`src/rtl/note_player_pkg.sv`:
```
// Shared definitions for the note player: FSM encoding, default widths and
// the note numbers with special meaning.
package note_player_pkg;

  localparam int PHASE_W_DEF  = 20;
  localparam int SAMPLE_W_DEF = 16;
  // Width of the phase slice used to address one full sine period.
  localparam int IDX_W        = 10;

  localparam logic [5:0] REST_NOTE = 6'd0;
  localparam logic [5:0] A4_NOTE   = 6'd49;

  typedef enum logic [1:0] {
    IDLE    = 2'd0,
    LOOKUP  = 2'd1,
    PLAYING = 2'd2
  } state_t;

endpackage

```
`src/rtl/note_player_freq_rom.sv`:
```
// Note index to phase-step table. The step is the per-sample phase increment
// for a 2^20 phase wheel at 48 kHz: round(440 * 2^((n-49)/12) * 2^20 / 48000).
// Note 0 is a rest and yields a step of zero. The output is registered, so a
// new note's step is available one cycle after the note index changes.
module note_freq_rom
  import note_player_pkg::*;
#(
  parameter int STEP_W = PHASE_W_DEF
) (
  input  logic              clk,
  input  logic              reset,
  input  logic [5:0]        note_i,
  output logic [STEP_W-1:0] step_o
);

  logic [19:0]       step_d;
  logic [STEP_W-1:0] step_q;

  // Combinational table lookup, values generated offline.
  always_comb begin
    step_d = 20'd0;
    case (note_i)
      REST_NOTE: step_d = 20'd0;
      6'd1:  step_d = 20'd601;   6'd2:  step_d = 20'd636;   6'd3:  step_d = 20'd674;   6'd4:  step_d = 20'd714;
      6'd5:  step_d = 20'd757;   6'd6:  step_d = 20'd802;   6'd7:  step_d = 20'd850;   6'd8:  step_d = 20'd900;
      6'd9:  step_d = 20'd954;   6'd10: step_d = 20'd1010;  6'd11: step_d = 20'd1070;  6'd12: step_d = 20'd1134;
      6'd13: step_d = 20'd1201;  6'd14: step_d = 20'd1273;  6'd15: step_d = 20'd1349;  6'd16: step_d = 20'd1429;
      6'd17: step_d = 20'd1514;  6'd18: step_d = 20'd1604;  6'd19: step_d = 20'd1699;  6'd20: step_d = 20'd1800;
      6'd21: step_d = 20'd1907;  6'd22: step_d = 20'd2021;  6'd23: step_d = 20'd2141;  6'd24: step_d = 20'd2268;
      6'd25: step_d = 20'd2403;  6'd26: step_d = 20'd2546;  6'd27: step_d = 20'd2697;  6'd28: step_d = 20'd2858;
      6'd29: step_d = 20'd3028;  6'd30: step_d = 20'd3208;  6'd31: step_d = 20'd3398;  6'd32: step_d = 20'd3600;
      6'd33: step_d = 20'd3815;  6'd34: step_d = 20'd4041;  6'd35: step_d = 20'd4282;  6'd36: step_d = 20'd4536;
      6'd37: step_d = 20'd4806;  6'd38: step_d = 20'd5092;  6'd39: step_d = 20'd5395;  6'd40: step_d = 20'd5715;
      6'd41: step_d = 20'd6055;  6'd42: step_d = 20'd6415;  6'd43: step_d = 20'd6797;  6'd44: step_d = 20'd7201;
      6'd45: step_d = 20'd7629;  6'd46: step_d = 20'd8083;  6'd47: step_d = 20'd8563;  6'd48: step_d = 20'd9072;
      6'd49: step_d = 20'd9612;  6'd50: step_d = 20'd10184; 6'd51: step_d = 20'd10789; 6'd52: step_d = 20'd11431;
      6'd53: step_d = 20'd12110; 6'd54: step_d = 20'd12830; 6'd55: step_d = 20'd13593; 6'd56: step_d = 20'd14402;
      6'd57: step_d = 20'd15258; 6'd58: step_d = 20'd16165; 6'd59: step_d = 20'd17127; 6'd60: step_d = 20'd18145;
      6'd61: step_d = 20'd19224; 6'd62: step_d = 20'd20367; 6'd63: step_d = 20'd21578;
      default: step_d = 20'd0;
    endcase
  end

  // Register the looked-up step.
  always_ff @(posedge clk or posedge reset) begin
    if (reset) step_q <= '0;
    else       step_q <= STEP_W'(step_d);
  end

  assign step_o = step_q;

endmodule

```
`src/rtl/note_player.sv`:
```
// Plays one note at a time: counts down its beats and turns sample requests
// into signed sine samples using a phase accumulator and an external
// quarter-wave ROM.
//
// Handshakes: new_note is accepted only in a cycle where player_ready is
// high; in any other cycle it is ignored. generate_next_sample is accepted
// when the sample pipeline is empty and answered exactly three cycles later
// by a one-cycle new_sample_ready with sample_out valid; requests arriving
// while a sample is in flight are dropped. done_with_note pulses for one
// cycle in the cycle the last beat is consumed.
module note_player
  import note_player_pkg::*;
#(
  parameter int PHASE_W  = PHASE_W_DEF,
  parameter int SAMPLE_W = SAMPLE_W_DEF
) (
  input  logic                clk,
  input  logic                reset,
  input  logic                play,
  input  logic                new_note,
  input  logic [5:0]          note,
  input  logic [5:0]          duration,
  input  logic                beat,
  input  logic                generate_next_sample,
  input  logic [SAMPLE_W-1:0] sine_data,
  output logic [7:0]          sine_addr,
  output logic [SAMPLE_W-1:0] sample_out,
  output logic                new_sample_ready,
  output logic                player_ready,
  output logic                done_with_note,
  output state_t              dbg_state_o
);

  state_t              state_q;
  logic [5:0]          note_q;
  logic [5:0]          remaining_q;
  logic                ready_q;
  logic [PHASE_W-1:0]  phase_q;
  logic [PHASE_W-1:0]  phase_d;
  logic [PHASE_W-1:0]  step;
  logic [IDX_W-1:0]    idx;
  logic [7:0]          addr_q;
  logic                s1_valid_q, s1_neg_q, s1_zero_q;
  logic                s2_valid_q, s2_neg_q, s2_zero_q;
  logic                nsr_q;
  logic [SAMPLE_W-1:0] sample_q;
  logic                done_w;
  logic                busy;
  logic                take;
  logic                advance;

  note_freq_rom #(.STEP_W(PHASE_W)) u_freq_rom (
    .clk    (clk),
    .reset  (reset),
    .note_i (note_q),
    .step_o (step)
  );

  // A zero-length note finishes at once; otherwise the beat that takes the
  // count from 1 to 0 finishes it.
  assign done_w = (state_q == PLAYING) &&
                  ((remaining_q == 6'd0) || ((remaining_q == 6'd1) && beat && play));

  // Note sequencing: latch in IDLE, one cycle for the step lookup, then play.
  always_ff @(posedge clk or posedge reset) begin
    if (reset) begin
      state_q     <= IDLE;
      note_q      <= REST_NOTE;
      remaining_q <= 6'd0;
      ready_q     <= 1'b1;
    end else begin
      case (state_q)
        IDLE: begin
          if (new_note) begin
            note_q      <= note;
            remaining_q <= duration;
            state_q     <= LOOKUP;
            ready_q     <= 1'b0;
          end
        end
        LOOKUP: state_q <= PLAYING;
        PLAYING: begin
          if (done_w) begin
            remaining_q <= 6'd0;
            state_q     <= IDLE;
            ready_q     <= 1'b1;
          end else if (beat && play) begin
            remaining_q <= remaining_q - 6'd1;
          end
        end
        default: begin
          state_q <= IDLE;
          ready_q <= 1'b1;
        end
      endcase
    end
  end

  // The output cycle counts as busy so requests need four-cycle spacing.
  assign busy    = s1_valid_q | s2_valid_q | nsr_q;
  assign take    = generate_next_sample & ~busy;
  assign advance = (state_q == PLAYING) & play;
  assign phase_d = advance ? (phase_q + step) : phase_q;
  assign idx     = phase_d[PHASE_W-1 -: IDX_W];

  // Three-stage sample pipeline: phase/address, ROM read, sign and output.
  // Whether a sample is silent is decided at issue, so later note changes
  // never alter a sample already in flight.
  always_ff @(posedge clk or posedge reset) begin
    if (reset) begin
      phase_q    <= '0;
      addr_q     <= 8'd0;
      s1_valid_q <= 1'b0;
      s1_neg_q   <= 1'b0;
      s1_zero_q  <= 1'b0;
      s2_valid_q <= 1'b0;
      s2_neg_q   <= 1'b0;
      s2_zero_q  <= 1'b0;
      nsr_q      <= 1'b0;
      sample_q   <= '0;
    end else begin
      if ((state_q == IDLE) && new_note) phase_q <= '0;
      else if (take && advance)          phase_q <= phase_d;
      s1_valid_q <= take;
      if (take) begin
        // Odd quadrants read the quarter wave backwards.
        addr_q    <= idx[8] ? ~idx[7:0] : idx[7:0];
        s1_neg_q  <= idx[9];
        s1_zero_q <= ~advance | (note_q == REST_NOTE);
      end
      s2_valid_q <= s1_valid_q;
      s2_neg_q   <= s1_neg_q;
      s2_zero_q  <= s1_zero_q;
      nsr_q      <= s2_valid_q;
      if (s2_valid_q) begin
        if (s2_zero_q)     sample_q <= '0;
        else if (s2_neg_q) sample_q <= -sine_data;
        else               sample_q <= sine_data;
      end
    end
  end

  assign sine_addr        = addr_q;
  assign sample_out       = sample_q;
  assign new_sample_ready = nsr_q;
  assign player_ready     = ready_q;
  assign done_with_note   = done_w;
  assign dbg_state_o      = state_q;

endmodule

```
`config.mk`:
```
export PLATFORM = asap7
export DESIGN_NAME = note_player
export DESIGN_NICKNAME = d
export VERILOG_FILES = /design/src/rtl/note_player_pkg.sv /design/src/rtl/note_player_freq_rom.sv /design/src/rtl/note_player.sv
export SDC_FILE = /design/constraint.sdc
export NUM_CORES = 1
export LEC_CHECK = 0
export BUFFER_PORTS_ARGS = -buffer_cell BUFx4_ASAP7_75t_R
export CORE_MARGIN = 1
export CORE_UTILIZATION = 23
export CORNER = BC
export CTS_CLUSTER_SIZE = 14
export DETAILED_ROUTE_END_ITERATION = 8
export PLACE_DENSITY = 0.42
export SLEW_MARGIN = 25
export SYNTH_ARGS = -nofsm -noshare
export SYNTH_HDL_FRONTEND = slang
export SYNTH_HIERARCHICAL = 1
export SYNTH_MINIMUM_KEEP_SIZE = 0
export SYNTH_SLANG_ARGS = --single-unit
```
`constraint.sdc`:
```
# times in ps, capacitances in fF
create_clock -name clk -period 805 [get_ports clk]
set_input_delay 120.75 -clock clk [delete_from_list [all_inputs] [get_ports clk]]
set_output_delay 120.75 -clock clk [all_outputs]
set_load 1 [all_outputs]
```
`asap7_excerpts/config.mk`:
```
# From asap7/config.mk (excerpt)
# A value set with ?= is a default, which the design's own settings replace.
export DONT_USE_CELLS          = *x1p*_ASAP7* *xp*_ASAP7*
export DONT_USE_CELLS          += SDF* ICG*
export IO_PLACER_H             ?= M4
export IO_PLACER_V             ?= M5
export MIN_ROUTING_LAYER       ?= M2
export MIN_CLK_ROUTING_LAYER   ?= M4
export MAX_ROUTING_LAYER       ?= M7
```
`asap7_excerpts/tech.lef`:
```
# From asap7/lef/asap7_tech_1x_201209.lef (excerpt)
LAYER M2
  TYPE ROUTING ;
  DIRECTION HORIZONTAL ;
  WIDTH 0.018 ;
  PITCH 0.045 0.036 ;
END M2
LAYER M3
  TYPE ROUTING ;
  DIRECTION VERTICAL ;
  PITCH 0.036 ;
  WIDTH 0.018 ;
END M3
LAYER M4
  TYPE ROUTING ;
  DIRECTION HORIZONTAL ;
  PITCH 0.048 ;
  WIDTH 0.024 ;
END M4
LAYER M5
  TYPE ROUTING ;
  DIRECTION VERTICAL ;
  PITCH 0.048 ;
  WIDTH 0.024 ;
END M5
LAYER M6
  TYPE ROUTING ;
  DIRECTION HORIZONTAL ;
  PITCH 0.064 ;
  WIDTH 0.032 ;
END M6
LAYER M7
  TYPE ROUTING ;
  DIRECTION VERTICAL ;
  PITCH 0.064 ;
  WIDTH 0.032 ;
  TYPE ROUTING ;
  DIRECTION VERTICAL ;
END M7
# From asap7/lef/asap7sc7p5t_28_R_1x_220121a.lef (excerpt)
SITE asap7sc7p5t
  CLASS CORE ;
  SIZE 0.054 BY 0.270 ;
END asap7sc7p5t
```
`asap7_excerpts/setRC.tcl`:
```
# From asap7/setRC.tcl (excerpt)
# kohm/um and fF/um, for estimates until the routed wires are extracted.
set_layer_rc -layer M2 -resistance 4.62311E-02 -capacitance 1.84542E-01
set_layer_rc -layer M3 -resistance 3.63251E-02 -capacitance 1.53955E-01
set_layer_rc -layer M4 -resistance 2.03083E-02 -capacitance 1.89434E-01
set_layer_rc -layer M5 -resistance 1.93005E-02 -capacitance 1.71593E-01
set_layer_rc -layer M6 -resistance 1.18619E-02 -capacitance 1.76146E-01
set_layer_rc -layer M7 -resistance 1.25311E-02 -capacitance 1.47030E-01
set_wire_rc -signal -resistance 3.23151E-02 -capacitance 1.73323E-01
set_wire_rc -clock -resistance 5.13971E-02 -capacitance 1.44549E-01
```
`asap7_excerpts/cells.lib`:
```
/* Excerpt of the cell library that the flow read, with its values unchanged. Cells: for some kinds
   of gate, the type with the most total area after synthesis of the first run. It also covers part
   of the worst setup path after synthesis of the first run. Delay tables are given for some arcs of
   that path. Of an arc's conditions, only those that set its delay on the path are kept. The other
   tables are samples, cut to their first index points. All files have the units and conditions of
   the first. Everything else is left out. */
/* asap7/lib/NLDM/asap7sc7p5t_OA_RVT_FF_nldm_211120.lib.gz */
library (asap7sc7p5t_OA_RVT_FF_nldm_211120) {
  delay_model : table_lookup;
  capacitive_load_unit (1,ff);
  leakage_power_unit : "1pW";
  time_unit : "1ps";
  voltage_unit : "1V";
  nom_temperature : 0;
  nom_voltage : 0.77;
  operating_conditions (PVT_0P77V_0C) {
    process : 1;
    temperature : 0;
    voltage : 0.77;
  }
  lu_table_template (delay_template_7x7_x1) {
    variable_1 : input_net_transition;
    variable_2 : total_output_net_capacitance;
  }
  cell (OA21x2_ASAP7_75t_R) {
    area : 0.10206;
    pin (Y) {
      direction : output;
      function : "(A1 * B) + (A2 * B)";
      max_capacitance : 92.16;
      timing () {
        related_pin : "B";
        timing_sense : positive_unate;
        timing_type : combinational;
        when : "(A1 * !A2)";
        cell_rise (delay_template_7x7_x1) {
          index_1 ("5, 10, 20, 40, 80, 160, 320");
          index_2 ("1.44, 2.88, 5.76, 11.52, 23.04, 46.08, 92.16");
          values ( \
            "16.2206, 18.7715, 23.1502, 31.1067, 46.4611, 76.8978, 137.659", \
            "17.1387, 19.688, 24.067, 32.0298, 47.3849, 77.8255, 138.587", \
            "18.9316, 21.4773, 25.8598, 33.8223, 49.1643, 79.6105, 140.368", \
            "21.713, 24.3251, 28.7729, 36.8195, 52.1936, 82.6403, 143.418", \
            "25.7161, 28.3808, 32.8934, 40.9589, 56.4464, 86.9932, 147.727", \
            "31.0501, 33.8855, 38.5195, 46.6284, 62.1785, 92.6434, 153.608", \
            "37.5161, 40.666, 45.6937, 54.1401, 69.7116, 100.244, 161.192" \
          );
        }
      }
    }
    pin (A1) {
      direction : input;
      capacitance : 0.618357;
    }
    pin (A2) {
      direction : input;
      capacitance : 0.64849;
    }
    pin (B) {
      direction : input;
      capacitance : 0.636321;
    }
  }
}
/* asap7/lib/NLDM/asap7sc7p5t_SIMPLE_RVT_FF_nldm_211120.lib.gz */
library (asap7sc7p5t_SIMPLE_RVT_FF_nldm_250407) {
  lu_table_template (delay_template_7x7) {
    variable_1 : input_net_transition;
    variable_2 : total_output_net_capacitance;
  }
  power_lut_template (power_template_7x7) {
    variable_1 : input_transition_time;
    variable_2 : total_output_net_capacitance;
  }
  cell (AND2x2_ASAP7_75t_R) {
    area : 0.08748;
    cell_leakage_power : 91.3895;
    leakage_power () {
      value : 91.3895;
    }
    pin (Y) {
      direction : output;
      function : "(A * B)";
      max_capacitance : 92.16;
    }
    pin (A) {
      direction : input;
      capacitance : 0.565527;
    }
    pin (B) {
      direction : input;
      capacitance : 0.577011;
    }
  }
  cell (NAND2x1_ASAP7_75t_R) {
    area : 0.08748;
    cell_leakage_power : 73.0228;
    leakage_power () {
      value : 73.0228;
    }
    pin (Y) {
      direction : output;
      function : "(!A) + (!B)";
      max_capacitance : 46.08;
      internal_power () {
        related_pin : "B";
        rise_power (power_template_7x7) {
          index_1 ("5, 10");
          index_2 ("0.72, 1.44, 2.88");
          values ( \
            "0.258992, 0.283162, 0.305277", \
            "0.236216, 0.257186, 0.281577" \
          );
        }
      }
    }
    pin (A) {
      direction : input;
      capacitance : 1.07898;
    }
    pin (B) {
      direction : input;
      capacitance : 1.08055;
    }
  }
  cell (NOR2x1_ASAP7_75t_R) {
    area : 0.08748;
    pin (Y) {
      direction : output;
      function : "(!A * !B)";
      max_capacitance : 46.08;
      timing () {
        related_pin : "B";
        timing_sense : negative_unate;
        timing_type : combinational;
        cell_rise (delay_template_7x7) {
          index_1 ("5, 10, 20, 40, 80, 160, 320");
          index_2 ("0.72, 1.44, 2.88, 5.76, 11.52, 23.04, 46.08");
          values ( \
            "5.97304, 7.93538, 11.7201, 19.1487, 33.8854, 63.3077, 122.093", \
            "7.35075, 9.4301, 13.2457, 20.7021, 35.4657, 64.9064, 123.721", \
            "9.11875, 11.9025, 16.3684, 23.8618, 38.6546, 68.128, 126.977", \
            "11.4874, 15.1058, 20.9371, 30.0901, 45.1159, 74.5354, 133.43", \
            "14.5919, 19.3293, 27.0275, 39.0425, 57.5385, 87.6138, 146.398", \
            "18.7822, 24.9336, 34.8863, 50.7146, 75.1764, 112.421, 172.605", \
            "24.3169, 32.3296, 45.2711, 65.9873, 98.0907, 147.468, 222.148" \
          );
        }
      }
    }
    pin (A) {
      direction : input;
      capacitance : 1.08944;
    }
    pin (B) {
      direction : input;
      capacitance : 1.10419;
    }
  }
  cell (OR5x1_ASAP7_75t_R) {
    area : 0.11664;
    pin (Y) {
      direction : output;
      function : "(A) + (B) + (C) + (D) + (E)";
      max_capacitance : 46.08;
      timing () {
        related_pin : "E";
        timing_sense : positive_unate;
        timing_type : combinational;
        cell_fall (delay_template_7x7) {
          index_1 ("5, 10, 20, 40, 80, 160, 320");
          index_2 ("0.72, 1.44, 2.88, 5.76, 11.52, 23.04, 46.08");
          values ( \
            "31.5083, 34.6834, 39.835, 48.3359, 63.0679, 90.3514, 143.77", \
            "32.3439, 35.5111, 40.6736, 49.1681, 63.9006, 91.1815, 144.6", \
            "33.7983, 36.968, 42.1233, 50.6051, 65.3382, 92.6386, 146.06", \
            "36.176, 39.3605, 44.5211, 53.0345, 67.7755, 95.0875, 148.482", \
            "39.1863, 42.4702, 47.7857, 56.4203, 71.3412, 98.781, 152.188", \
            "43.464, 46.8916, 52.3713, 61.2829, 76.4368, 104.05, 157.606", \
            "50.9656, 54.6716, 60.5459, 69.905, 85.5438, 113.487, 167.243" \
          );
        }
      }
    }
    pin (A) {
      direction : input;
      capacitance : 0.56734;
    }
    pin (B) {
      direction : input;
      capacitance : 0.522478;
    }
    pin (C) {
      direction : input;
      capacitance : 0.520474;
    }
    pin (D) {
      direction : input;
      capacitance : 0.52088;
    }
    pin (E) {
      direction : input;
      capacitance : 0.561649;
    }
  }
  cell (XNOR2x2_ASAP7_75t_R) {
    area : 0.16038;
    cell_leakage_power : 154.365;
    leakage_power () {
      value : 154.365;
    }
    pin (Y) {
      direction : output;
      function : "(A * B) + (!A * !B)";
      max_capacitance : 92.16;
    }
    pin (A) {
      direction : input;
      capacitance : 1.08224;
    }
    pin (B) {
      direction : input;
      capacitance : 1.01434;
    }
  }
}
/* asap7/lib/NLDM/asap7sc7p5t_SEQ_RVT_FF_nldm_220123.lib */
library (asap7sc7p5t_SEQ_RVT_FF_nldm_220123) {
  power_lut_template (passive_power_template_7x1) {
    variable_1 : input_transition_time;
  }
  cell (DFFASRHQNx1_ASAP7_75t_R) {
    area : 0.37908;
    leakage_power () {
      value : 190.671;
    }
    pin (QN) {
      direction : output;
      function : "IQN";
      max_capacitance : 46.08;
    }
    pin (CLK) {
      direction : input;
      capacitance : 0.503152;
      internal_power () {
        when : "(!D * !RESETN * !SETN * !QN)";
        rise_power (passive_power_template_7x1) {
          index_1 ("5, 10, 20");
          values ( \
            "0.3345, 0.32966, 0.324972" \
          );
        }
      }
    }
    pin (D) {
      direction : input;
      capacitance : 0.623429;
    }
    pin (RESETN) {
      direction : input;
      capacitance : 0.802909;
    }
    pin (SETN) {
      direction : input;
      capacitance : 1.16446;
    }
    ff (IQN,IQNN) {
      clear : "!SETN";
      clocked_on : "CLK";
      next_state : "!D";
      preset : "!RESETN";
    }
  }
}
```
; ---- After elaboration in Yosys (flattened, before gate mapping)
; Memories as Yosys holds them, arrays and structs flattened. A register that Yosys moved wholly into a read port is not among the register bits.
; Index checks and enable logic that the tools add are counted.
[totals]
regBits = 86
romBits = 960
inputBits = 34
out_inout_bits = 29
wordCells = 69
memories = 1
[classes]
addsub = 3
eq_ne = 6
mux = 16
n_bitwise = 9
n_reduce_logical = 18
[memory_table]
columns = memory, words, width, read_ports, rd_ports_with_merged_regs, wr, line
row1 = (no name shown), 64, 15, 1, 1, 0, note_player_freq_rom.sv:22  ; case (note_i)
[op_table]
columns = operator, n
row1 = 20-bit two-way mux, 3
row2 = 16-bit two-way mux, 2
row3 = 20-bit adder, 1
row4 = 6-bit two-way mux, 3
row5 = 16-bit negator, 1
row6 = 6-bit logical NOT, 2
row7 = 6-bit case mux with 2 select lines, 1
row8 = 8-bit two-way mux, 1
row9 = 8-bit NOT, 1
row10 = "6-bit by 1-bit equality test with 1-bit output, second input constant", 1
row11 = 1-bit logical AND, 6
row12 = 2-bit case mux with 3 select lines, 1
row13 = 2-bit AND reduction, 3
row14 = 3-bit AND reduction, 2
row15 = 2-bit nonzero test, 3
row16 = "6-bit by 1-bit subtractor with 6-bit output, second input constant", 1
row17 = 2-bit two-way mux, 2
row18 = "2-bit inequality test, second input constant", 2
row19 = "3-bit by 2-bit inequality test with 1-bit output, second input constant", 1
row20 = 1-bit NOT, 3
row21 = 1-bit OR, 3
row22 = 1-bit case mux with 3 select lines, 1
row23 = 1-bit bitwise AND, 2
row24 = "2-bit by 1-bit equality test with 1-bit output, second input constant", 1
row25 = other kinds (4), 5

; ---- Depth between registers and ports, before layout
; Gate-level depths: netlist of the first run.
[depth]
depth_word = 7
depth_mapped = 13
mapped_depth_nobuf = 12

; ---- Hierarchy
; Netlist of the first run, hierarchy kept.
[modules_own_cells]
columns = mod, n_inst, cells_per_inst, area_per_inst_um2, seq_area_each_um2
row1 = note_player, 1, 585, 77.405, 25.019
row2 = note_freq_rom, 1, 259, 29.277, 5.686

; ---- Least setup slack after synthesis of the first run
; OpenSTA, ideal clock, no wires.
[synth_timing]
path_type = input to register
start = input sine_data[3]
end = register sample_q[15], in the netlist sample_out[15]
setup_time_ps = 14.7
arrival_time_ps = 329.4
required_ps = 790.3
path_slack_ps = 460.8
stages = 9
path_buffers = 0
path_cell_list = OR4x1 OR5x1 OR4x1 NOR2x1 AO21x1 OA21x2 OA21x2 XNOR2x2 AO31x2
[synth_between]
elab_chain_len = 3
[synth_lines]
columns = element, line
row1 = from (decl), note_player.sv:25  ; input logic [SAMPLE_W-1:0] sine_data,
row2 = 16-bit negator, note_player.sv:137  ; else if (s2_neg_q) sample_q <= -sine_data;
row3 = 16-bit two-way mux, note_player.sv:137
row4 = 16-bit two-way mux, note_player.sv:136  ; if (s2_zero_q) sample_q <= '0;
row5 = to (signal assigned), note_player.sv:137
row6 = to (signal assigned), note_player.sv:138  ; else sample_q <= sine_data;
row7 = to (decl), note_player.sv:46  ; logic [SAMPLE_W-1:0] sample_q;
; No other way between the ends.
; A chain may end at the register's enable or synchronous reset.

; ---- Worst setup path in the final report of the first run
[layout_timing]
start = register s2_valid_q
end = register phase_q[0]
[layout_between]
elab_chain_len = 7
[layout_lines]
columns = element, line
row1 = from (decl), note_player.sv:44  ; logic s2_valid_q, s2_neg_q, s2_zero_q;
row2 = from (signal assigned), note_player.sv:131  ; s2_valid_q <= s1_valid_q;
row3 = 1-bit OR (2 in series), note_player.sv:100  ; assign busy = s1_valid_q | s2_valid_q | nsr_q;
row4 = 1-bit NOT, note_player.sv:101  ; assign take = generate_next_sample & ~busy;
row5 = 1-bit bitwise AND, note_player.sv:101
row6 = via take, note_player.sv:49  ; logic take;
row7 = 1-bit logical AND, note_player.sv:123  ; else if (take && advance) phase_q <= phase_d;
row8 = 2-bit nonzero test (no line), n/a
row9 = 2-bit AND reduction (no line), n/a
row10 = to (signal assigned), note_player.sv:123
row11 = to (decl), note_player.sv:38  ; logic [PHASE_W-1:0] phase_q;
; The timed path passes the listed nets, and every way through them passes these cells.

; ---- Cells and area after synthesis of the first run, for the excerpt's cell types
[synth_cell_usage]
columns = cell, n, area_um2
row1 = DFFASRHQNx1, 81, 30.705
row2 = NAND2x1, 65, 5.686
row3 = XNOR2x2, 35, 5.613
row4 = AND2x2, 61, 5.336
row5 = OA21x2, 44, 4.491
row6 = NOR2x1, 23, 2.012
row7 = OR5x1, 3, 0.350
row8 = other types (43), 532, 52.488
row9 = all cells, 844, 106.682

; ---- Slew, load and delay along the worst setup path after synthesis of the first run
; OpenSTA, ideal clock, no wires.
[synth_launch]
path_type = input to register
port_arrival_ps = 120.7
[synth_path_arcs]
columns = cell, pins, edges, in_slew_ps, load_cap_fF, arc_delay_ps, t_out_ps
row1 = OR4x1, D->Y, fall->fall, 0.0, 2.94, 32.4, 153.2
row2 = OR5x1, E->Y, fall->fall, 21.0, 3.01, 42.6, 195.8
row3 = OR4x1, D->Y, fall->fall, 23.2, 2.18, 33.5, 229.3
row4 = NOR2x1, B->Y, fall->rise, 17.4, 1.74, 12.1, 241.4
row5 = AO21x1, A2->Y, rise->rise, 16.0, 1.65, 18.0, 259.4
row6 = OA21x2, B->Y, rise->rise, 13.2, 1.65, 18.1, 277.5
row7 = OA21x2, B->Y, rise->rise, 9.8, 1.01, 16.4, 293.8
row8 = XNOR2x2, B->Y, rise->rise, 8.0, 1.15, 20.7, 314.5
row9 = AO31x2, A3->Y, rise->rise, 8.1, 0.62, 14.9, 329.4
[synth_path_end]
arrival_time_ps = 329.4
required_ps = 790.3
path_slack_ps = 460.8

==> impl_results.html, run 1 <==
<table>
<tr><th>Metric</th><th>Value</th></tr>
<tr><th colspan="2">Drt</th></tr>
<tr><td>Routed wire length on M3</td><td>around 1300 um</td></tr>
<tr><td>Routed len/inst</td><td>2.33 um</td></tr>
<tr><td>Residual antenna-violating net count after detailed routing</td><td>0</td></tr>
<tr><td>Number of optimization iterations in the first detailed-route pass</td><td>4</td></tr>
<tr><td>Number of DRC violations after detailed-routing iteration 0</td><td>between 150 and 200</td></tr>
<tr><td>Routed vias</td><td>approximately 8000</td></tr>
<tr><td>WL M2</td><td>1140 um</td></tr>
<tr><td>Wire length reported by the detailed router</td><td>approximately 2600 um</td></tr>
<tr><td>Post-DR vias/cell</td><td>~7.2</td></tr>
<tr><td>M4 WL</td><td>127 um</td></tr>
<tr><td>DR DRC count</td><td>0</td></tr>
<tr><th colspan="2">Clock network</th></tr>
<tr><td>Postcts setup bufs</td><td>0</td></tr>
<tr><td>Clock input transition at the sequential cells of the worst setup and hold paths</td><td>approximately 13 ps</td></tr>
<tr><td>Number of cells upsized or downsized after cts</td><td>0</td></tr>
<tr><td>TritonCTS sink count</td><td>around 80</td></tr>
<tr><td>CTS tree</td><td>done</td></tr>
<tr><td>Maximum level of the CTS H-tree</td><td>3</td></tr>
<tr><td>Count of hold buffers inserted by post-cts repair</td><td>0</td></tr>
<tr><td>Num CTS Buffers</td><td>9</td></tr>
<tr><td>Root Driver</td><td>BUFx8_ASAP7_75t_R</td></tr>
<tr><td>Maximum number of buffers from clock root to sink</td><td>2</td></tr>
<tr><td>Worst-skew pair later-pin latency</td><td>approximately 43 ps</td></tr>
<tr><th colspan="2">STA</th></tr>
<tr><td>Shortest period the worst path allows</td><td>378 ps</td></tr>
<tr><td>Tightest Pin Transition</td><td>198 ps</td></tr>
<tr><td>Setup repair after global routing missed its margin</td><td>false</td></tr>
<tr><td>Worst rel slew slack</td><td>a little under two fifths</td></tr>
<tr><td>Clock skew</td><td>2.94 ps</td></tr>
<tr><td>Share of the clock period used by the worst path</td><td>roughly 47%</td></tr>
<tr><td>Total Neg Setup Slack</td><td>0 ps</td></tr>
<tr><td>Number of pins exceeding their max-slew limit in the final report</td><td>0</td></tr>
<tr><td>Fin. Hold Viols</td><td>0</td></tr>
<tr><td>Final setup vio count</td><td>0</td></tr>
<tr><td>Fmax</td><td>around 2600 MHz</td></tr>
<tr><th colspan="2">Layout</th></tr>
<tr><td>Antenna cells</td><td>0</td></tr>
<tr><td>Signed area change from the synthesized netlist to the final layout</td><td>12.1%</td></tr>
<tr><td>Final layout net count</td><td>around 1000</td></tr>
<tr><td>Layout Cells excl Fill</td><td>roughly 1100</td></tr>
<tr><td>Layout fillers</td><td>2131</td></tr>
<tr><td>Ratio of cells with drive above 1 in the final layout</td><td>32.7%</td></tr>
<tr><th colspan="2">Global routing</th></tr>
<tr><td>Via count of the first global-routing pass</td><td>between 7000 and 8000</td></tr>
<tr><td>Largest net degree at the start of global routing</td><td>66</td></tr>
<tr><td>GR Util All Layers</td><td>5.58%</td></tr>
<tr><td>First-pass GRT wire length</td><td>3970 um</td></tr>
<tr><td>Residual overflow from global routing</td><td>0</td></tr>
<tr><th colspan="2">Hold path</th></tr>
<tr><td>Worst hold-check path type</td><td>reg -&gt; reg</td></tr>
<tr><td>Critical hold path startpoint</td><td>s1_valid_q</td></tr>
<tr><th colspan="2">Synth</th></tr>
<tr><td>Cell count after synthesis</td><td>between 800 and 900</td></tr>
<tr><td>Number of warnings reported in the yosys synthesis log</td><td>63</td></tr>
<tr><td>Post-synthesis average cell area</td><td>roughly 0.13 um^2</td></tr>
<tr><td>Register area share after synthesis</td><td>~29%</td></tr>
<tr><td>Top area cells in the synthesized netlist</td><td>DFFASRHQNx1_ASAP7_75t_R, NAND2x1_ASAP7_75t_R, XNOR2x2_ASAP7_75t_R</td></tr>
<tr><td>Post-synth top area cell</td><td>DFFASRHQNx1_ASAP7_75t_R</td></tr>
<tr><td>Post-synthesis register bit count</td><td>between 80 and 90</td></tr>
<tr><td>Number of library cell types mapped by synthesis</td><td>50</td></tr>
<tr><td>Async set or reset register ratio after synthesis</td><td>100%</td></tr>
<tr><td>Synth top cells by count</td><td>INVx1_ASAP7_75t_R, DFFASRHQNx1_ASAP7_75t_R, NAND2x1_ASAP7_75t_R</td></tr>
<tr><td>Leading cell type by number of instances after synthesis</td><td>INVx1_ASAP7_75t_R</td></tr>
<tr><td>Syn Std Cell Area</td><td>approximately 110 um^2</td></tr>
<tr><td>Share of Yosys cell area claimed by the top area cell type</td><td>between 20% and 30%</td></tr>
<tr><td>Top FF cell, synth</td><td>DFFASRHQNx1_ASAP7_75t_R</td></tr>
<tr><th colspan="2">Worst setup path</th></tr>
<tr><td>Crit path largest cell delay</td><td>between 80 and 90 ps</td></tr>
<tr><td>Critical path class</td><td>reg -&gt; reg</td></tr>
<tr><td>Startpoint of the worst register-to-register path</td><td>s2_valid_q</td></tr>
<tr><td>Crit path buf inv count</td><td>2</td></tr>
<tr><td>Maximum fanout count along the critical path</td><td>20</td></tr>
<tr><td>Slowest cell on crit path</td><td>OR4x1_ASAP7_75t_R</td></tr>
<tr><td>Arrival time worst endpoint</td><td>a little over 400 ps</td></tr>
<tr><td>Launch point of the critical path</td><td>s2_valid_q</td></tr>
<tr><td>Sequence of cells on the critical path</td><td>INVx1 -&gt; OR4x1 -&gt; INVx1 -&gt; NAND2x1 -&gt; AND2x2 -&gt; AO21x1 -&gt; AO21x1</td></tr>
<tr><td>Crit path max-delay family</td><td>simple AND/OR/NAND/NOR gates</td></tr>
<tr><td>Kind of launch point of the worst setup path</td><td>flop</td></tr>
<tr><td>Critical path endpoint category</td><td>flop</td></tr>
<tr><td>Crit path required time</td><td>approximately 840 ps</td></tr>
<tr><th colspan="2">Floorplanning</th></tr>
<tr><td>Core Region</td><td>approximately 460 um^2</td></tr>
<tr><td>Top-Level Pins</td><td>63</td></tr>
<tr><td>Area of the die</td><td>approximately 550 um^2</td></tr>
<tr><td>Placement row count</td><td>79</td></tr>
<tr><td>Initial core utilization</td><td>23.3%</td></tr>
<tr><td>Die boundary height</td><td>around 24 um</td></tr>
<tr><td>Die width</td><td>approximately 24 um</td></tr>
<tr><th colspan="2">Power and ir drop</th></tr>
<tr><td>Power density normalized to cell area</td><td>10400 mW/mm^2</td></tr>
<tr><td>Pleak</td><td>~65 nW</td></tr>
<tr><td>IR Drop Worst-Case VDD</td><td>roughly 2.4 mV</td></tr>
<tr><th colspan="2">Place</th></tr>
<tr><td>Global placement routability congestion</td><td>~0.56</td></tr>
<tr><td>Number of placed instances with taps included</td><td>1099</td></tr>
<tr><td>PortBufs</td><td>62</td></tr>
<tr><td>Half-perimeter wire length after placement</td><td>about 1900 um</td></tr>
<tr><th colspan="2">Outcome</th></tr>
<tr><td>Status</td><td>finished clean</td></tr>
<tr><th colspan="2">Job</th></tr>
<tr><td>Number of maximum-capacitance constraint violations</td><td>0</td></tr>
</table>
## kinds of logic after synthesis
kind of cell,share of synthesized area [%]
simple gates,24.5
compound gates,29.9
buf+inv,8.95
flops,28.8
xor+xnor,6.66
fa+ha+maj,1.05
other cells,0.123
## stage by stage
stage	utilization [%]	setup WS [ps]	total power, mW	instance area [um^2]	hold WS, ps
floorplan	-	461	1.02	110	32.2
global placement	25.6	388	1.13	117	33.8
detailed placement	25.6	386	1.12	117	33.7
CTS	26.1	424	1.25	120	32.4
global route	26.1	410	1.30	120	33.4
finish	26.1	427	1.25	120	32.6
## area by class of cell
type	instances	area [um^2]	share of cell area [%]
multi-input cells	594	66.3	55.4
flip-flops and latches	81	30.7	25.7
repair buffers	68	6.85	5.73
inverters	112	5.00	4.18
well taps	158	4.61	3.85
tie cells	86	3.76	3.14
clock buffers	12	2.11	1.77
clock inverters	3	0.277	0.232
## state kept, by name (all words and copies together), names as in the netlist
register	count
sample_out	16
new_sample_ready	1
note_q	6
remaining_q	6
dbg_state_o	2
phase_q	20
u_freq_rom/step_o	15
sine_addr	8
player_ready	1
s1_zero_q	1
s2_valid_q	1
s2_neg_q	1
s1_valid_q	1
s2_zero_q	1
s1_neg_q	1
## cell usage in the layout (no fill, tap or decap), types with 23 or more instances in the layout
cell                       n
AND2x2_ASAP7_75t_R        61
AND3x1_ASAP7_75t_R        34
AO21x1_ASAP7_75t_R        53
AO22x1_ASAP7_75t_R        25
BUFx4_ASAP7_75t_R         62
DFFASRHQNx1_ASAP7_75t_R   81
INVx1_ASAP7_75t_R        106
NAND2x1_ASAP7_75t_R       65
NOR2x1_ASAP7_75t_R        23
OA211x2_ASAP7_75t_R       25
OA21x2_ASAP7_75t_R        44
OR3x1_ASAP7_75t_R         31
TIEHIx1_ASAP7_75t_R       81
XNOR2x2_ASAP7_75t_R       35
## final timing paths
kind	cells past startpoint	slack [ps]	to
min	1	33	s2_valid_q
max in group asynchronous	3	616	player_ready
min in group asynchronous	2	81	phase_q[9]
max reg2reg	7	427	phase_q[0]
min reg2reg	1	33	s2_valid_q
max	7	427	phase_q[0]
## where the power goes
| group | internal (mW) | switching (mW) | total [mW] |
|---|---|---|---|
| combinational | 0.416 | 0.444 | 0.860 |
| clock | 0.0713 | 0.0577 | 0.129 |
| sequential | 0.219 | 0.0411 | 0.261 |
## metal layers
metal | share of wire, % | GRT usage (%) | vias to the layer above
M7 | 0 | 0 | -
M6 | 0 | 0 | 0
M5 | 1.9 | 1.07 | 0
M4 | 4.9 | 1.30 | 39
M3 | 49 | 11.2 | 305
M2 | 44 | 13.5 | 4559
M1 | - | - | 3085
## worst reg2reg max path: cells and delay by family, from the launching register on
kind                   cells  stage delay (ps)
DFF                        1               71
AOI/OAI and AO/OA          2               33
and+or+nand+nor            3              189
buffers and inverters      2               81
(Power assumes the default switching activity.)
==> run 2: changes to the inputs <==
clock period = 350 ps   (was 805 ps; I/O delays follow)
==> run 2 against run 1 <==
  * Register-to-register slack worse by 410 ps
  * Count of clock-buffer cells in the layout decreased by 1
  * Sequential power grew 130%
  * Fmax is 15% higher
  * Total power increased by 130%
  * Critical path depth rose by 5
  * Highest routed layer unchanged
  * Cell count rose by 1.1%
  * Largest power group unchanged
  * Sequential share of layout area is 0.25 points lower
  * Final area grew 0.99%
  * Die area is the same
==> impl_results.html, run 2 (synthesis gave the netlist of run 1 again) <==
<table>
<tr><th>Metric</th><th>Value</th></tr>
<tr><th colspan="2">Outcome</th></tr>
<tr><td>Status</td><td>finished clean</td></tr>
<tr><th colspan="2">Drt</th></tr>
<tr><td>Residual antenna-violating net count after detailed routing</td><td>0 (unchanged)</td></tr>
<tr><td>WL M2</td><td>1120 um (-2.0%)</td></tr>
<tr><td>Routed vias</td><td>8074 (+1.1%)</td></tr>
<tr><td>Routed len/inst</td><td>2.30 um (-1.1%)</td></tr>
<tr><td>Number of DRC violations after detailed-routing iteration 0</td><td>155 (-5.5%)</td></tr>
<tr><td>Wire length reported by the detailed router</td><td>2590 um (about the same)</td></tr>
<tr><td>Routed wire length on M3</td><td>1280 um (+0.63%)</td></tr>
<tr><td>Post-DR vias/cell</td><td>7.17 (about the same)</td></tr>
<tr><td>DR DRC count</td><td>0 (unchanged)</td></tr>
<tr><td>DR top layer</td><td>M5</td></tr>
<tr><td>M4 WL</td><td>136 um (+7.1%)</td></tr>
<tr><td>Number of optimization iterations in the first detailed-route pass</td><td>4 (unchanged)</td></tr>
<tr><th colspan="2">Power and ir drop</th></tr>
<tr><td>Pleak</td><td>66.8 nW (+2.0%)</td></tr>
<tr><td>IR Drop Worst-Case VDD</td><td>6.73 mV (+170%)</td></tr>
<tr><td>Power density normalized to cell area</td><td>23800 mW/mm^2 (+130%)</td></tr>
<tr><td>PnR Total Power</td><td>2.88 mW (+130%)</td></tr>
<tr><th colspan="2">Layout</th></tr>
<tr><td>Leading cell type in the layout, fill and taps excluded</td><td>INVx1_ASAP7_75t_R</td></tr>
<tr><td>Signed area change from the synthesized netlist to the final layout</td><td>13.2%</td></tr>
<tr><td>Number of flip-flops in the largest register</td><td>20 (unchanged)</td></tr>
<tr><td>Utilization of the core after routing</td><td>26.4% (+0.26 points)</td></tr>
<tr><td>Final layout net count</td><td>998 (+1.1%)</td></tr>
<tr><td>Biggest register</td><td>phase_q</td></tr>
<tr><td>Antenna cells</td><td>0 (unchanged)</td></tr>
<tr><td>Ratio of cells with drive above 1 in the final layout</td><td>33.6% (+0.83 points)</td></tr>
<tr><td>Layout Cells excl Fill</td><td>1126 (+1.1%)</td></tr>
<tr><td>Most frequent cells in the layout</td><td>INVx1_ASAP7_75t_R, DFFASRHQNx1_ASAP7_75t_R, TIEHIx1_ASAP7_75t_R, NAND2x1_ASAP7_75t_R, BUFx4_ASAP7_75t_R</td></tr>
<tr><th colspan="2">Floorplanning</th></tr>
<tr><td>Placement row count</td><td>79 (unchanged)</td></tr>
<tr><td>Top-Level Pins</td><td>63 (unchanged)</td></tr>
<tr><td>Core Region</td><td>458 um^2 (unchanged)</td></tr>
<tr><td>Area of the die</td><td>554 um^2 (unchanged)</td></tr>
<tr><td>Die boundary height</td><td>23.5 um (unchanged)</td></tr>
<tr><td>Initial core utilization</td><td>23.3% (unchanged)</td></tr>
<tr><td>Die width</td><td>23.5 um (unchanged)</td></tr>
<tr><th colspan="2">Worst setup path</th></tr>
<tr><td>Crit path largest cell delay</td><td>46 ps (-36 ps)</td></tr>
<tr><td>Worst flop-to-flop path endpoint</td><td>sine_addr[7]</td></tr>
<tr><td>Critical path endpoint category</td><td>flop</td></tr>
<tr><td>Sequence of cells on the critical path</td><td>INVx1 -&gt; AND2x2 -&gt; FAx1 -&gt; INVx1 -&gt; MAJx2 -&gt; AOI211x1 -&gt; OA31x2 -&gt; OR3x2 -&gt; AND2x2 -&gt; AO221x1 -&gt; OR3x1 -&gt; OA211x2</td></tr>
<tr><td>Worst-case reg-to-reg path depth</td><td>12 (+5)</td></tr>
<tr><td>End of the critical path</td><td>sine_addr[7]</td></tr>
<tr><td>Crit path required time</td><td>387 ps (-456 ps)</td></tr>
<tr><td>Number of gates on the worst path with buffers counted</td><td>12 (+5)</td></tr>
<tr><td>Worst reg2reg setup slack</td><td>21 ps (-407 ps)</td></tr>
<tr><td>Startpoint of the worst register-to-register path</td><td>phase_q[0]</td></tr>
<tr><td>Maximum fanout count along the critical path</td><td>10 (-50%)</td></tr>
<tr><td>Critical path class</td><td>reg -&gt; reg</td></tr>
<tr><td>Crit path max-delay family</td><td>compound AO/OA/AOI/OAI gates</td></tr>
<tr><td>Crit path buf inv count</td><td>2 (unchanged)</td></tr>
<tr><td>Kind of launch point of the worst setup path</td><td>flop</td></tr>
<tr><td>Launch point of the critical path</td><td>phase_q[0]</td></tr>
<tr><td>Slowest cell on crit path</td><td>DFFASRHQNx1_ASAP7_75t_R</td></tr>
<tr><td>Arrival time worst endpoint</td><td>366 ps (-50 ps)</td></tr>
<tr><th colspan="2">Clock network</th></tr>
<tr><td>Clock input transition at the sequential cells of the worst setup and hold paths</td><td>13 ps (about the same)</td></tr>
<tr><td>Count of hold buffers inserted by post-cts repair</td><td>0 (unchanged)</td></tr>
<tr><td>Worst-skew pair later-pin latency</td><td>43 ps (about the same)</td></tr>
<tr><td>TritonCTS sink count</td><td>81 (unchanged)</td></tr>
<tr><td>Root Driver</td><td>BUFx8_ASAP7_75t_R</td></tr>
<tr><td>Postcts setup bufs</td><td>0 (unchanged)</td></tr>
<tr><td>CTS tree</td><td>done</td></tr>
<tr><td>Maximum level of the CTS H-tree</td><td>3 (unchanged)</td></tr>
<tr><td>Number of cells upsized or downsized after cts</td><td>0 (unchanged)</td></tr>
<tr><td>Maximum number of buffers from clock root to sink</td><td>2 (unchanged)</td></tr>
<tr><td>Num CTS Buffers</td><td>9 (unchanged)</td></tr>
<tr><th colspan="2">Global routing</th></tr>
<tr><td>First-pass GRT wire length</td><td>3990 um (+0.55%)</td></tr>
<tr><td>Via count of the first global-routing pass</td><td>7230 (+0.56%)</td></tr>
<tr><td>Largest net degree at the start of global routing</td><td>38 (-42%)</td></tr>
<tr><td>GR Util All Layers</td><td>5.60% (+0.018 points)</td></tr>
<tr><td>Residual overflow from global routing</td><td>0 (unchanged)</td></tr>
<tr><th colspan="2">Place</th></tr>
<tr><td>Number of placed instances with taps included</td><td>1110 (+1.0%)</td></tr>
<tr><td>Global placement routability congestion</td><td>0.554 (-0.31%)</td></tr>
<tr><td>PortBufs</td><td>62 (unchanged)</td></tr>
<tr><td>Half-perimeter wire length after placement</td><td>1960 um (+2.7%)</td></tr>
<tr><th colspan="2">STA</th></tr>
<tr><td>Number of pins exceeding their max-slew limit in the final report</td><td>0 (unchanged)</td></tr>
<tr><td>Total Neg Setup Slack</td><td>0 ps (unchanged)</td></tr>
<tr><td>Worst rel slew slack</td><td>65.8% (+28 points)</td></tr>
<tr><td>Tightest Pin Transition</td><td>109 ps (-88.6 ps)</td></tr>
<tr><td>Setup repair after global routing missed its margin</td><td>false</td></tr>
<tr><td>Clock skew</td><td>3.53 ps (+0.588 ps)</td></tr>
<tr><td>Fin. Hold Viols</td><td>0 (unchanged)</td></tr>
<tr><td>Final setup vio count</td><td>0 (unchanged)</td></tr>
<tr><td>Worst hold-check slack</td><td>26.2 ps (-6.45 ps)</td></tr>
<tr><td>Fmax</td><td>3040 MHz (+15%)</td></tr>
<tr><td>Shortest period the worst path allows</td><td>329 ps (-48.4 ps)</td></tr>
<tr><td>Share of the clock period used by the worst path</td><td>94.1% (+47 points)</td></tr>
<tr><th colspan="2">Hold path</th></tr>
<tr><td>Worst hold-check path type</td><td>in -&gt; async</td></tr>
<tr><th colspan="2">Job</th></tr>
<tr><td>Number of maximum-capacitance constraint violations</td><td>0 (unchanged)</td></tr>
</table>
run 2: layer usage:
metal | GRT usage, % | vias to the layer above
M1 | - | 3108
M2 | 13.3 | 4645
M3 | 11.4 | 285
M4 | 1.39 | 36
M5 | 1.12 | 0
M6 | 0 | 0
M7 | 0 | -
run 2: area by class of cell:
type	count	area [um^2]
Fill cell	2073	338
Multi-Input combinational cell	594	66.3
Sequential cell	81	30.7
Timing Repair Buffer	79	8.05
Inverter	112	5.00
Tap cell	158	4.61
Tie cell	86	3.76
Clock buffer	11	1.92
Clock inverter	5	0.452
run 2: report_power, final:
group          total [mW]  internal [mW]  switching [mW]  leakage (nW)
clock network       0.289          0.151           0.138          2.02
logic                2.00          0.968            1.03          55.8
registers           0.594          0.504          0.0901          8.97
total                2.88           1.62            1.26          66.8
run 2: how the worst min path moves through the flow:
stage	to	from	slack, ps	cells past startpoint
after floorplan	s2_valid_q	s1_valid_q	32	1
after global placement	s2_valid_q	s1_valid_q	33	1
after detailed placement	s2_valid_q	s1_valid_q	33	1
after CTS	phase_q[9]	reset	25	2
after global routing	sample_out[0]	sine_data[0]	26	2
final	phase_q[9]	reset	26	2
run 2: per-stage QoR:
stage / instance area, um^2 / setup slack, ps
final: 121 / 20.6
after global routing: 121 / 7.00
after CTS: 121 / 19.6
after detailed placement: 118 / 22.5
after global placement: 118 / 25.0
after floorplan: 110 / 35.5
==> run 3: changes to the inputs <==
CELL_PAD_IN_SITES_DETAIL_PLACEMENT = 0   (was default)
CELL_PAD_IN_SITES_GLOBAL_PLACEMENT = 1   (was default)
GPL_ROUTABILITY_DRIVEN = 0   (was default)
PLACE_DENSITY = 0.48   (was 0.42)
==> run 3 against run 2 <==
  * Clock skew decreased by 0.34 ps
  * Fmax increased by 0.76%
  * Global-route usage increased by 0.25 points
  * Wire length increased by 4.8%
  * Flip-flop and latch count unchanged
  * Sequential power increased by 0.7%
  * Count of clock-buffer cells in the layout increased by 1
  * Critical path depth unchanged
  * Clock power decreased by 4%
  * Critical path type unchanged
  * Critical endpoint unchanged
==> impl_results.html, run 3 (synthesis gave the netlist of run 1 again) <==
<table>
<tr><th>Metric</th><th>Value</th></tr>
<tr><th colspan="2">Outcome</th></tr>
<tr><td>Status</td><td>finished clean</td></tr>
<tr><th colspan="2">STA</th></tr>
<tr><td>Clock skew</td><td>3.19 ps (-0.341 ps)</td></tr>
<tr><td>Worst rel slew slack</td><td>52.7% (-13 points)</td></tr>
<tr><td>Shortest period the worst path allows</td><td>327 ps (-2.49 ps)</td></tr>
<tr><td>Total Neg Setup Slack</td><td>0 ps (unchanged)</td></tr>
<tr><td>Fmax</td><td>3060 MHz (+0.76%)</td></tr>
<tr><td>Worst setup slack after layout</td><td>23.1 ps (+2.49 ps)</td></tr>
<tr><td>Setup repair after global routing missed its margin</td><td>false</td></tr>
<tr><td>Tightest Pin Transition</td><td>151 ps (+42.1 ps)</td></tr>
<tr><td>Fin. Hold Viols</td><td>0 (unchanged)</td></tr>
<tr><td>Final setup vio count</td><td>0 (unchanged)</td></tr>
<tr><td>Share of the clock period used by the worst path</td><td>93.4% (-0.71 points)</td></tr>
<tr><td>Number of pins exceeding their max-slew limit in the final report</td><td>0 (unchanged)</td></tr>
<tr><th colspan="2">Worst setup path</th></tr>
<tr><td>Launch point of the critical path</td><td>phase_q[0]</td></tr>
<tr><td>Startpoint of the worst register-to-register path</td><td>phase_q[0]</td></tr>
<tr><td>Arrival time worst endpoint</td><td>365 ps (about the same)</td></tr>
<tr><td>Kind of launch point of the worst setup path</td><td>flop</td></tr>
<tr><td>Worst reg2reg setup slack</td><td>23 ps (+2 ps)</td></tr>
<tr><td>End of the critical path</td><td>sine_addr[7]</td></tr>
<tr><td>Maximum fanout count along the critical path</td><td>10 (unchanged)</td></tr>
<tr><td>Critical path endpoint category</td><td>flop</td></tr>
<tr><td>Worst-case reg-to-reg path depth</td><td>12 (unchanged)</td></tr>
<tr><td>Critical path class</td><td>reg -&gt; reg</td></tr>
<tr><td>Crit path required time</td><td>388 ps (about the same)</td></tr>
<tr><td>Worst flop-to-flop path endpoint</td><td>sine_addr[7]</td></tr>
<tr><th colspan="2">Floorplanning</th></tr>
<tr><td>Top-Level Pins</td><td>63 (unchanged)</td></tr>
<tr><td>Die width</td><td>23.5 um (unchanged)</td></tr>
<tr><td>Die boundary height</td><td>23.5 um (unchanged)</td></tr>
<tr><td>Area of the die</td><td>554 um^2 (unchanged)</td></tr>
<tr><td>Initial core utilization</td><td>23.3% (unchanged)</td></tr>
<tr><td>Placement row count</td><td>79 (unchanged)</td></tr>
<tr><td>Core Region</td><td>458 um^2 (unchanged)</td></tr>
<tr><th colspan="2">Drt</th></tr>
<tr><td>Post-DR vias/cell</td><td>7.15 (-0.26%)</td></tr>
<tr><td>Routed vias</td><td>8060 (-0.17%)</td></tr>
<tr><td>Wire length reported by the detailed router</td><td>2710 um (+4.8%)</td></tr>
<tr><td>DR DRC count</td><td>0 (unchanged)</td></tr>
<tr><td>WL M2</td><td>1180 um (+5.4%)</td></tr>
<tr><td>M4 WL</td><td>121 um (-11%)</td></tr>
<tr><td>Routed len/inst</td><td>2.41 um (+4.7%)</td></tr>
<tr><td>Residual antenna-violating net count after detailed routing</td><td>0 (unchanged)</td></tr>
<tr><td>Number of optimization iterations in the first detailed-route pass</td><td>4 (unchanged)</td></tr>
<tr><td>Number of DRC violations after detailed-routing iteration 0</td><td>181 (+17%)</td></tr>
<tr><td>Routed wire length on M3</td><td>1370 um (+7.2%)</td></tr>
<tr><th colspan="2">Layout</th></tr>
<tr><td>Layout Cells excl Fill</td><td>1127 (+0.089%)</td></tr>
<tr><td>Utilization of the core after routing</td><td>26.3% (-0.038 points)</td></tr>
<tr><td>Antenna cells</td><td>0 (unchanged)</td></tr>
<tr><td>Signed area change from the synthesized netlist to the final layout</td><td>13.1%</td></tr>
<tr><td>FF+latch area</td><td>30.7 um^2 (unchanged)</td></tr>
<tr><td>Layout fillers</td><td>2112 (+1.9%)</td></tr>
<tr><td>Biggest register</td><td>phase_q</td></tr>
<tr><td>Leading cell type in the layout, fill and taps excluded</td><td>INVx1_ASAP7_75t_R</td></tr>
<tr><td>Multi-input combinational cell area</td><td>66.3 um^2 (unchanged)</td></tr>
<tr><td>Ratio of cells with drive above 1 in the final layout</td><td>33.6% (+0.069 points)</td></tr>
<tr><td>Number of flip-flops in the largest register</td><td>20 (unchanged)</td></tr>
<tr><td>Most frequent cells in the layout</td><td>INVx1_ASAP7_75t_R, DFFASRHQNx1_ASAP7_75t_R, TIEHIx1_ASAP7_75t_R, NAND2x1_ASAP7_75t_R, BUFx4_ASAP7_75t_R</td></tr>
<tr><td>Final layout net count</td><td>999 (+0.10%)</td></tr>
<tr><td>Cell area after layout</td><td>121 um^2 (-0.14%)</td></tr>
<tr><th colspan="2">Power and ir drop</th></tr>
<tr><td>Pleak</td><td>66.5 nW (-0.38%)</td></tr>
<tr><td>Portion of total power attributed to combinational logic</td><td>69.6% (+0.3 points)</td></tr>
<tr><td>Power density normalized to cell area</td><td>23900 mW/mm^2 (+0.16%)</td></tr>
<tr><td>Switching pwr</td><td>1.27 mW (+0.77%)</td></tr>
<tr><td>Cell-internal power</td><td>1.61 mW (-0.56%)</td></tr>
<tr><td>IR Drop Worst-Case VDD</td><td>5.34 mV (-21%)</td></tr>
<tr><td>Sequential share of power</td><td>20.8% (+0.2 points)</td></tr>
<tr><td>Part of the total power dissipated in the clock network</td><td>9.6% (-0.4 points)</td></tr>
<tr><td>Switching Fraction</td><td>44.0% (+0.33 points)</td></tr>
<tr><th colspan="2">Clock network</th></tr>
<tr><td>Root Driver</td><td>BUFx8_ASAP7_75t_R</td></tr>
<tr><td>Clock input transition at the sequential cells of the worst setup and hold paths</td><td>13 ps (about the same)</td></tr>
<tr><td>Maximum level of the CTS H-tree</td><td>3 (unchanged)</td></tr>
<tr><td>Count of hold buffers inserted by post-cts repair</td><td>0 (unchanged)</td></tr>
<tr><td>CTS tree</td><td>done</td></tr>
<tr><td>Number of cells upsized or downsized after cts</td><td>0 (unchanged)</td></tr>
<tr><td>Worst-skew pair later-pin latency</td><td>43 ps (about the same)</td></tr>
<tr><td>Maximum number of buffers from clock root to sink</td><td>2 (unchanged)</td></tr>
<tr><td>TritonCTS sink count</td><td>81 (unchanged)</td></tr>
<tr><td>Postcts setup bufs</td><td>0 (unchanged)</td></tr>
<tr><td>Num CTS Buffers</td><td>9 (unchanged)</td></tr>
<tr><th colspan="2">Global routing</th></tr>
<tr><td>Via count of the first global-routing pass</td><td>7295 (+0.90%)</td></tr>
<tr><td>Residual overflow from global routing</td><td>0 (unchanged)</td></tr>
<tr><td>GR Util All Layers</td><td>5.84% (+0.25 points)</td></tr>
<tr><td>Largest net degree at the start of global routing</td><td>39 (+2.6%)</td></tr>
<tr><td>First-pass GRT wire length</td><td>4120 um (+3.2%)</td></tr>
<tr><th colspan="2">Place</th></tr>
<tr><td>PortBufs</td><td>62 (unchanged)</td></tr>
<tr><td>Minimum setup slack after placement</td><td>24.3 ps (+1.81 ps)</td></tr>
<tr><td>Number of placed instances with taps included</td><td>1111 (+0.090%)</td></tr>
<tr><td>Half-perimeter wire length after placement</td><td>2040 um (+4.2%)</td></tr>
<tr><td>Total cell area at the placement stage</td><td>118 um^2 (about the same)</td></tr>
<tr><th colspan="2">Hold path</th></tr>
<tr><td>Worst hold-check path type</td><td>in -&gt; reg</td></tr>
<tr><th colspan="2">Job</th></tr>
<tr><td>Number of maximum-capacitance constraint violations</td><td>0 (unchanged)</td></tr>
</table>
run 3: power groups by stage:
| stage | logic, mW | clock network [mW] | registers [mW] |
|---|---|---|---|
| 2_1_floorplan | 1.76 | 0 | 0.592 |
| 3_3_place_gp | 2.02 | 0 | 0.606 |
| 3_5_place_dp | 2.01 | 0 | 0.606 |
| 4_1_cts | 2.01 | 0.285 | 0.600 |
| 5_1_grt | 2.10 | 0.295 | 0.608 |
| 6_report | 2.01 | 0.277 | 0.598 |
run 3: per-layer routing:
metal / share of wire, % / vias up / GRT usage [%]
M7: 0 / - / 0
M6: 0 / 0 / 0
M5: 1.5 / 0 / 0.980
M4: 4.5 / 43 / 1.24
M3: 51 / 249 / 12.3
M2: 43 / 4658 / 13.7
M1: - / 3110 / -
run 3: through the flow:
| step | power (mW) | hold slack [ps] |
|---|---|---|
| after detailed placement | 2.61 | 33.1 |
| after global placement | 2.63 | 32.4 |
| after global routing | 3.00 | 27.4 |
| after CTS | 2.90 | 27.7 |
| after floorplan | 2.35 | 32.2 |
| final | 2.88 | 30.7 |
run 3: area by class of cell:
cell class                      count  share of cell area, %
Multi-Input combinational cell    594                   55.0
Clock buffer                       12                   1.57
Timing Repair Buffer               80                   6.65
Clock inverter                      4                  0.278
Tie cell                           86                   3.12
Sequential cell                    81                   25.5
Tap cell                          158                   3.82
Inverter                          112                   4.15
run 3: critical path: stages (launching register included):
cell and delay, ps:
DFFASRHQNx1_ASAP7_75t_R 46, INVx1_ASAP7_75t_R 12, AND2x2_ASAP7_75t_R 17, FAx1_ASAP7_75t_R 17, INVx1_ASAP7_75t_R 13, MAJx2_ASAP7_75t_R 23
AOI211x1_ASAP7_75t_R 23, OA31x2_ASAP7_75t_R 23, OR3x2_ASAP7_75t_R 30, AND2x2_ASAP7_75t_R 19, AO221x1_ASAP7_75t_R 45, OR3x1_ASAP7_75t_R 29
OA211x2_ASAP7_75t_R 23
run 3: worst min-delay path by stage:
stage / startpoint / depth (start not counted) / endpoint
5_1_grt: sine_data[0] / 2 / sample_out[0]
6_report: duration[5] / 2 / remaining_q[5]
2_1_floorplan: s1_valid_q / 1 / s2_valid_q
3_5_place_dp: s1_valid_q / 1 / s2_valid_q
4_1_cts: duration[5] / 2 / remaining_q[5]
3_3_place_gp: s1_valid_q / 1 / s2_valid_q
